[src/rtl/scoreboard_issue_ctrl.sv]
// Issue controller between decode and execute: per-register scoreboard,
// RAW stall, drain/serialize sequence and saturating stall counter.
module scoreboard_issue_ctrl #(
  parameter int NREG       = 8,
  parameter int RW         = 3,
  parameter int PIPE_DEPTH = 3,
  parameter int CNT_W      = 16
) (
  input  logic             clk,
  input  logic             reset,
  input  logic             dec_valid,
  input  logic [RW-1:0]    dec_rd,
  input  logic [RW-1:0]    dec_rs1,
  input  logic [RW-1:0]    dec_rs2,
  input  logic             dec_uses_rs2,
  input  logic             dec_writes_rd,
  input  logic             drain_req,
  output logic             dec_ready,
  output logic             issue,
  output logic [NREG-1:0]  busy_mask,
  output logic             drained,
  output logic [CNT_W-1:0] stall_cnt
);

  localparam int PW = $clog2(PIPE_DEPTH + 1);

  localparam logic [1:0] S_RUN   = 2'd0;
  localparam logic [1:0] S_DRAIN = 2'd1;
  localparam logic [1:0] S_DONE  = 2'd2;

  logic [1:0]            state_q, state_d;
  logic [PW-1:0]         pend_q [NREG];
  logic [PW-1:0]         pend_d [NREG];
  logic [PIPE_DEPTH-1:0] vld_q, vld_d;
  logic [RW-1:0]         rd_q [PIPE_DEPTH];
  logic [RW-1:0]         rd_d [PIPE_DEPTH];
  logic [NREG-1:0]       busy_q, busy_d;
  logic                  drained_q, drained_d;
  logic [CNT_W-1:0]      stall_q, stall_d;

  logic          hazard;
  logic          push;
  logic          ret_v;
  logic [RW-1:0] ret_rd;

  // hazard looks only at registered busy bits
  assign hazard = busy_q[dec_rs1] |
                  (dec_uses_rs2 & busy_q[dec_rs2]);

  assign dec_ready = (state_q == S_RUN) & ~hazard;
  assign issue     = dec_valid & dec_ready;
  assign push      = issue & dec_writes_rd;
  assign ret_v     = vld_q[PIPE_DEPTH-1];
  assign ret_rd    = rd_q[PIPE_DEPTH-1];

  assign busy_mask = busy_q;
  assign drained   = drained_q;
  assign stall_cnt = stall_q;

  always_comb begin
    for (int i = PIPE_DEPTH - 1; i > 0; i--) begin
      vld_d[i] = vld_q[i-1];
      rd_d[i]  = rd_q[i-1];
    end
    vld_d[0] = push;
    rd_d[0]  = dec_rd;
  end

  always_comb begin
    for (int i = 0; i < NREG; i++) begin
      pend_d[i] = pend_q[i];
      if (push && dec_rd == RW'(i))
        pend_d[i] = pend_d[i] + PW'(1);
      if (ret_v && ret_rd == RW'(i))
        pend_d[i] = pend_d[i] - PW'(1);
      busy_d[i] = (pend_d[i] != '0);
    end
  end

  always_comb begin
    state_d = state_q;
    unique case (1'b1)
      state_q == S_RUN:
        if (drain_req) state_d = S_DRAIN;
      state_q == S_DRAIN:
        if (busy_q == '0 && vld_q == '0)
          state_d = S_DONE;
      state_q == S_DONE:
        state_d = S_RUN;
      default:
        state_d = S_RUN;
    endcase
    drained_d = (state_d == S_DONE);
  end

  always_comb begin
    stall_d = stall_q;
    if (dec_valid && !dec_ready && stall_q != '1)
      stall_d = stall_q + CNT_W'(1);
  end

  always_ff @(posedge clk or negedge reset) begin
    if (!reset) begin
      state_q   <= S_RUN;
      vld_q     <= '0;
      busy_q    <= '0;
      drained_q <= 1'b0;
      stall_q   <= '0;
      for (int i = 0; i < NREG; i++)
        pend_q[i] <= '0;
      for (int i = 0; i < PIPE_DEPTH; i++)
        rd_q[i] <= '0;
    end else begin
      state_q   <= state_d;
      vld_q     <= vld_d;
      busy_q    <= busy_d;
      drained_q <= drained_d;
      stall_q   <= stall_d;
      for (int i = 0; i < NREG; i++)
        pend_q[i] <= pend_d[i];
      for (int i = 0; i < PIPE_DEPTH; i++)
        rd_q[i] <= rd_d[i];
    end
  end

endmodule

[config.mk]
export PLATFORM = ihp-sg13g2
export DESIGN_NAME = scoreboard_issue_ctrl
export DESIGN_NICKNAME = d
export VERILOG_FILES = /design/src/rtl/scoreboard_issue_ctrl.sv
export SDC_FILE = /design/constraint.sdc
export NUM_CORES = 1
export LEC_CHECK = 0
export BUFFER_PORTS_ARGS = -buffer_cell sg13g2_buf_2
export CAP_MARGIN = 15
export CORE_MARGIN = 20
export CORE_UTILIZATION = 57
export CTS_CLUSTER_DIAMETER = 60
export DETAILED_ROUTE_END_ITERATION = 8
export GPL_ROUTABILITY_DRIVEN = 0
export GPL_TIMING_DRIVEN = 1
export PLACE_DENSITY = 0.81
export SLEW_MARGIN = 0
export SYNTH_ARGS = -nofsm -noshare
export SYNTH_HDL_FRONTEND = slang
export SYNTH_SLANG_ARGS = --single-unit
[constraint.sdc]
create_clock -name clk -period 1.8 [get_ports clk]
set_input_delay 0.18 -clock clk [delete_from_list [all_inputs] [get_ports clk]]
set_output_delay 0.18 -clock clk [all_outputs]
set_load 0.005 [all_outputs]
==> results.md <==
- PwrDens: 420 mW/mm2
- Die width: 134 um
- Worst-Margin Slew: 257 ps
- Post-synthesis sequential area ratio: 0.528
- RSZ-0062 raised after global routing: no
- Hold Startpoint: dec_rd[0]
- Clock latency at the later pin of the worst-skew pair: 230 ps
- Cell Chain, Critical Path: mux4_1 -> nor2b_1 -> nor3_2 -> buf_1 -> nor4_2 -> mux2_1 -> xnor2_1
- IO Count: 42
- Antenna Cells: 0
- Sw Pwr: 401 uW
- Pint: 1.96 mW
- Worst Hold Class: in2reg
- Leakage: 211 nW
- Synth warn: 1
- 1st-pass router iterations: 4
- Post-CTS Resized: 0
- Final Slew Violations: 0
- Setup_tns: 0 ps
- Total number of vias: 2,037
- Reg2reg start: busy_mask[2]$_DFF_PN0_
- Final Cycle Share: 0.821
- # DRC: 0
- Max-slew headroom: 0.897
- Flops & latches, synth: 54
- Clk slew on worst S/H paths: 50 ps
- CP Data Arrival Time: 1580 ps
- Largest net degree at the start of global routing: 9
- Total power draw: 2.36 mW
- Reg power frac: 0.729
- Hold buffer count at CTS: 0
- Worst Path Required: 1910 ps
- Num CTS Buffers: 9
- Cell taking the most area after synthesis: dfrbpq_1
- Final Skew: 6.48 ps
- Hold path endpoint: rd_d[3]$_DFF_PN0_
- H-Tree Depth: 3
- Core Box Area: 0.00849 mm2
- Slowest-stage cell, CP: nor4_2
- Max-fanout violation count: 0
- R2R Setup Slk: 320 ps
- Mapped Cells: 264
- CP Capture Type: register
- Synth Area per Inst: 19.0 um2
- Reg2Reg Depth: 7
- Vias in the first global route: 2,101
- CTS tree: built
- CP startpoint kind: register
- Final ANT Viol Nets: 0
- Port buffer count: 41
- Count leader, synth: dfrbpq_1
- Post-CTS Repair Setup Buffers: 0
- Initial DRC count: 127
- Max-cap violation count: 0
- Synth area leaders: dfrbpq_1, mux2_1, xnor2_1
- Syn Nets: 279
- Clock share of power: 0.183
- Kind of critical path: reg2reg
- Drt wl/cell: 24.9 um
- DIE AREA: 0.0179 mm2
- Clock tree buffer depth: 2
- Final hold viol count: 0
- Die height: 134 um
- Final Util: 0.662
- CTS sink cnt: 54
- Area grow syn2layout: 12.1%
- Netlist cell types: 30
- Detailed-route vias per instance: 6.19
- Worst VDD drop: 2.67 mV
- Post-DP HPWL: 6.47 mm
- Worst r2r dst: pend_q[1]$_DFF_PN0_
- Endpoints failing setup: 0
- Clock root buffer: buf_4
- Post-synth top area share: 0.528
- Post-layout minimum cycle time: 1480 ps
- F_max: 677 MHz
- Layout cell share with drive strength beyond 1: 0.195
- Overall Global Routing Usage: 0.0647
- Ys flop type: dfrbpq_1
- Status: complete, no violations
- Hold path depth: 1
- Sw Ratio: 0.170
- Largest stage delay, worst path: 260 ps
- Post-synth top cells: dfrbpq_1, xnor2_1, mux2_1, nand2_1, nor2_1
- # nets final: 344
- Combinational share of power: 0.089
- Initial Util: 0.590
- Initial antenna violation count: 0
- Cell Rows: 24
- Grt ovf: 0
- Post-synthesis cell area: 0.00501 mm2
- Worst Path Max Fanout: 8
- Routed WL: 8.20 mm
- Well Taps: 0
- First-pass GRT wire length: 12.9 mm
metal layers:
metal / part of all wire / wire length (um) / vias to the layer above / track usage
Metal1: - / - / 1096 / -
Metal2: 0.56 / 4560 / 910 / 0.170
Metal3: 0.42 / 3470 / 31 / 0.0977
Metal4: 0.020 / 160 / 0 / 0
Metal5: 0 / 0 / - / 0
state kept, by name, summed over array words and instances (netlist names):
name	flops
drained	1
busy_mask	8
pend_q	16
vld_q	3
state_q	1
stall_cnt	16
ret_rd	3
rd_d	6
worst max path at each step:
stage                                 from              endpoint  slack (ps)  cells after the start
floorplan                       dec_rs1[0]  pend_q[11]$_DFF_PN0_         450                      6
global route        busy_mask[2]$_DFF_PN0_   pend_q[1]$_DFF_PN0_         270                      7
finish              busy_mask[2]$_DFF_PN0_   pend_q[1]$_DFF_PN0_         320                      7
global placement                dec_rs1[0]   pend_q[3]$_DFF_PN0_         300                      8
detailed placement              dec_rs1[0]   pend_q[1]$_DFF_PN0_         250                      8
CTS                 busy_mask[2]$_DFF_PN0_   pend_q[1]$_DFF_PN0_         320                      7
placed cells by master, fill, tap and decap left out, types with 2 or more instances in the layout:
cell / netlist / layout
and4_1: 2 / 2
nand3_1: 9 / 9
nand4_1: 7 / 7
buf_2: 0 / 41
a22oi_1: 6 / 6
a21oi_2: 2 / 2
nor3_1: 8 / 8
mux2_1: 21 / 21
nor2_1: 18 / 18
a21oi_1: 8 / 8
mux2_2: 3 / 3
nor2b_1: 8 / 8
or3_1: 2 / 2
or2_1: 7 / 7
and3_1: 5 / 5
xor2_1: 2 / 2
buf_4: 0 / 9
nor4_2: 5 / 5
o21ai_1: 6 / 6
inv_1: 8 / 10
nand2b_1: 14 / 14
nor3_2: 2 / 2
buf_1: 0 / 13
dfrbpq_1: 54 / 54
nor4_1: 3 / 3
xnor2_1: 23 / 23
nand2_1: 21 / 21
and2_1: 15 / 15
kinds of logic (layout without fill, tap and decap cells):
group,Yosys count,in the layout,synth area share
compound gates,23,23,0.0466
xor+xnor,25,25,0.0724
buf+inv,8,73,0.00869
flops,54,54,0.528
mux,25,25,0.0956
simple gates,129,129,0.249
power groups by stage:
| stage | sequential [mW] | combinational [mW] | clock, mW |
|---|---|---|---|
| after floorplan | 1.73 | 0.104 | 0 |
| after global placement | 1.74 | 0.209 | 0 |
| after detailed placement | 1.74 | 0.214 | 0 |
| after CTS | 1.72 | 0.215 | 0.445 |
| after global routing | 1.73 | 0.232 | 0.486 |
| final | 1.72 | 0.210 | 0.431 |
stage by stage:
step | setup WS, ps | instances | cell area (um2) | hold slack, ps
finish | 323 | 329 | 5620 | 57.6
global route | 274 | 329 | 5620 | 32.9
CTS | 325 | 329 | 5620 | 49.6
detailed placement | 253 | 318 | 5480 | 186
global placement | 301 | 318 | 5480 | 184
floorplan | 454 | 264 | 5010 | 184
worst max-delay path: cells and delay by family (launching register included):
| kind | cells | cell delay (ps) |
|---|---|---|
| multiplexers | 2 | 410 |
| XOR/XNOR | 1 | 100 |
| buffers and inverters | 1 | 180 |
| AND/OR/NAND/NOR | 3 | 450 |
| flip-flops | 1 | 220 |
layout make-up:
| class | instances | area (um2) |
|---|---|---|
| fillers | 408 | 2870 |
| flip-flops and latches | 54 | 2650 |
| multi-input cells | 202 | 2320 |
| repair buffers | 54 | 466 |
| clock buffers | 9 | 131 |
| inverters | 8 | 43.5 |
| clock inverters | 2 | 10.9 |
No activity file was read; power rests on OpenSTA's default activity.
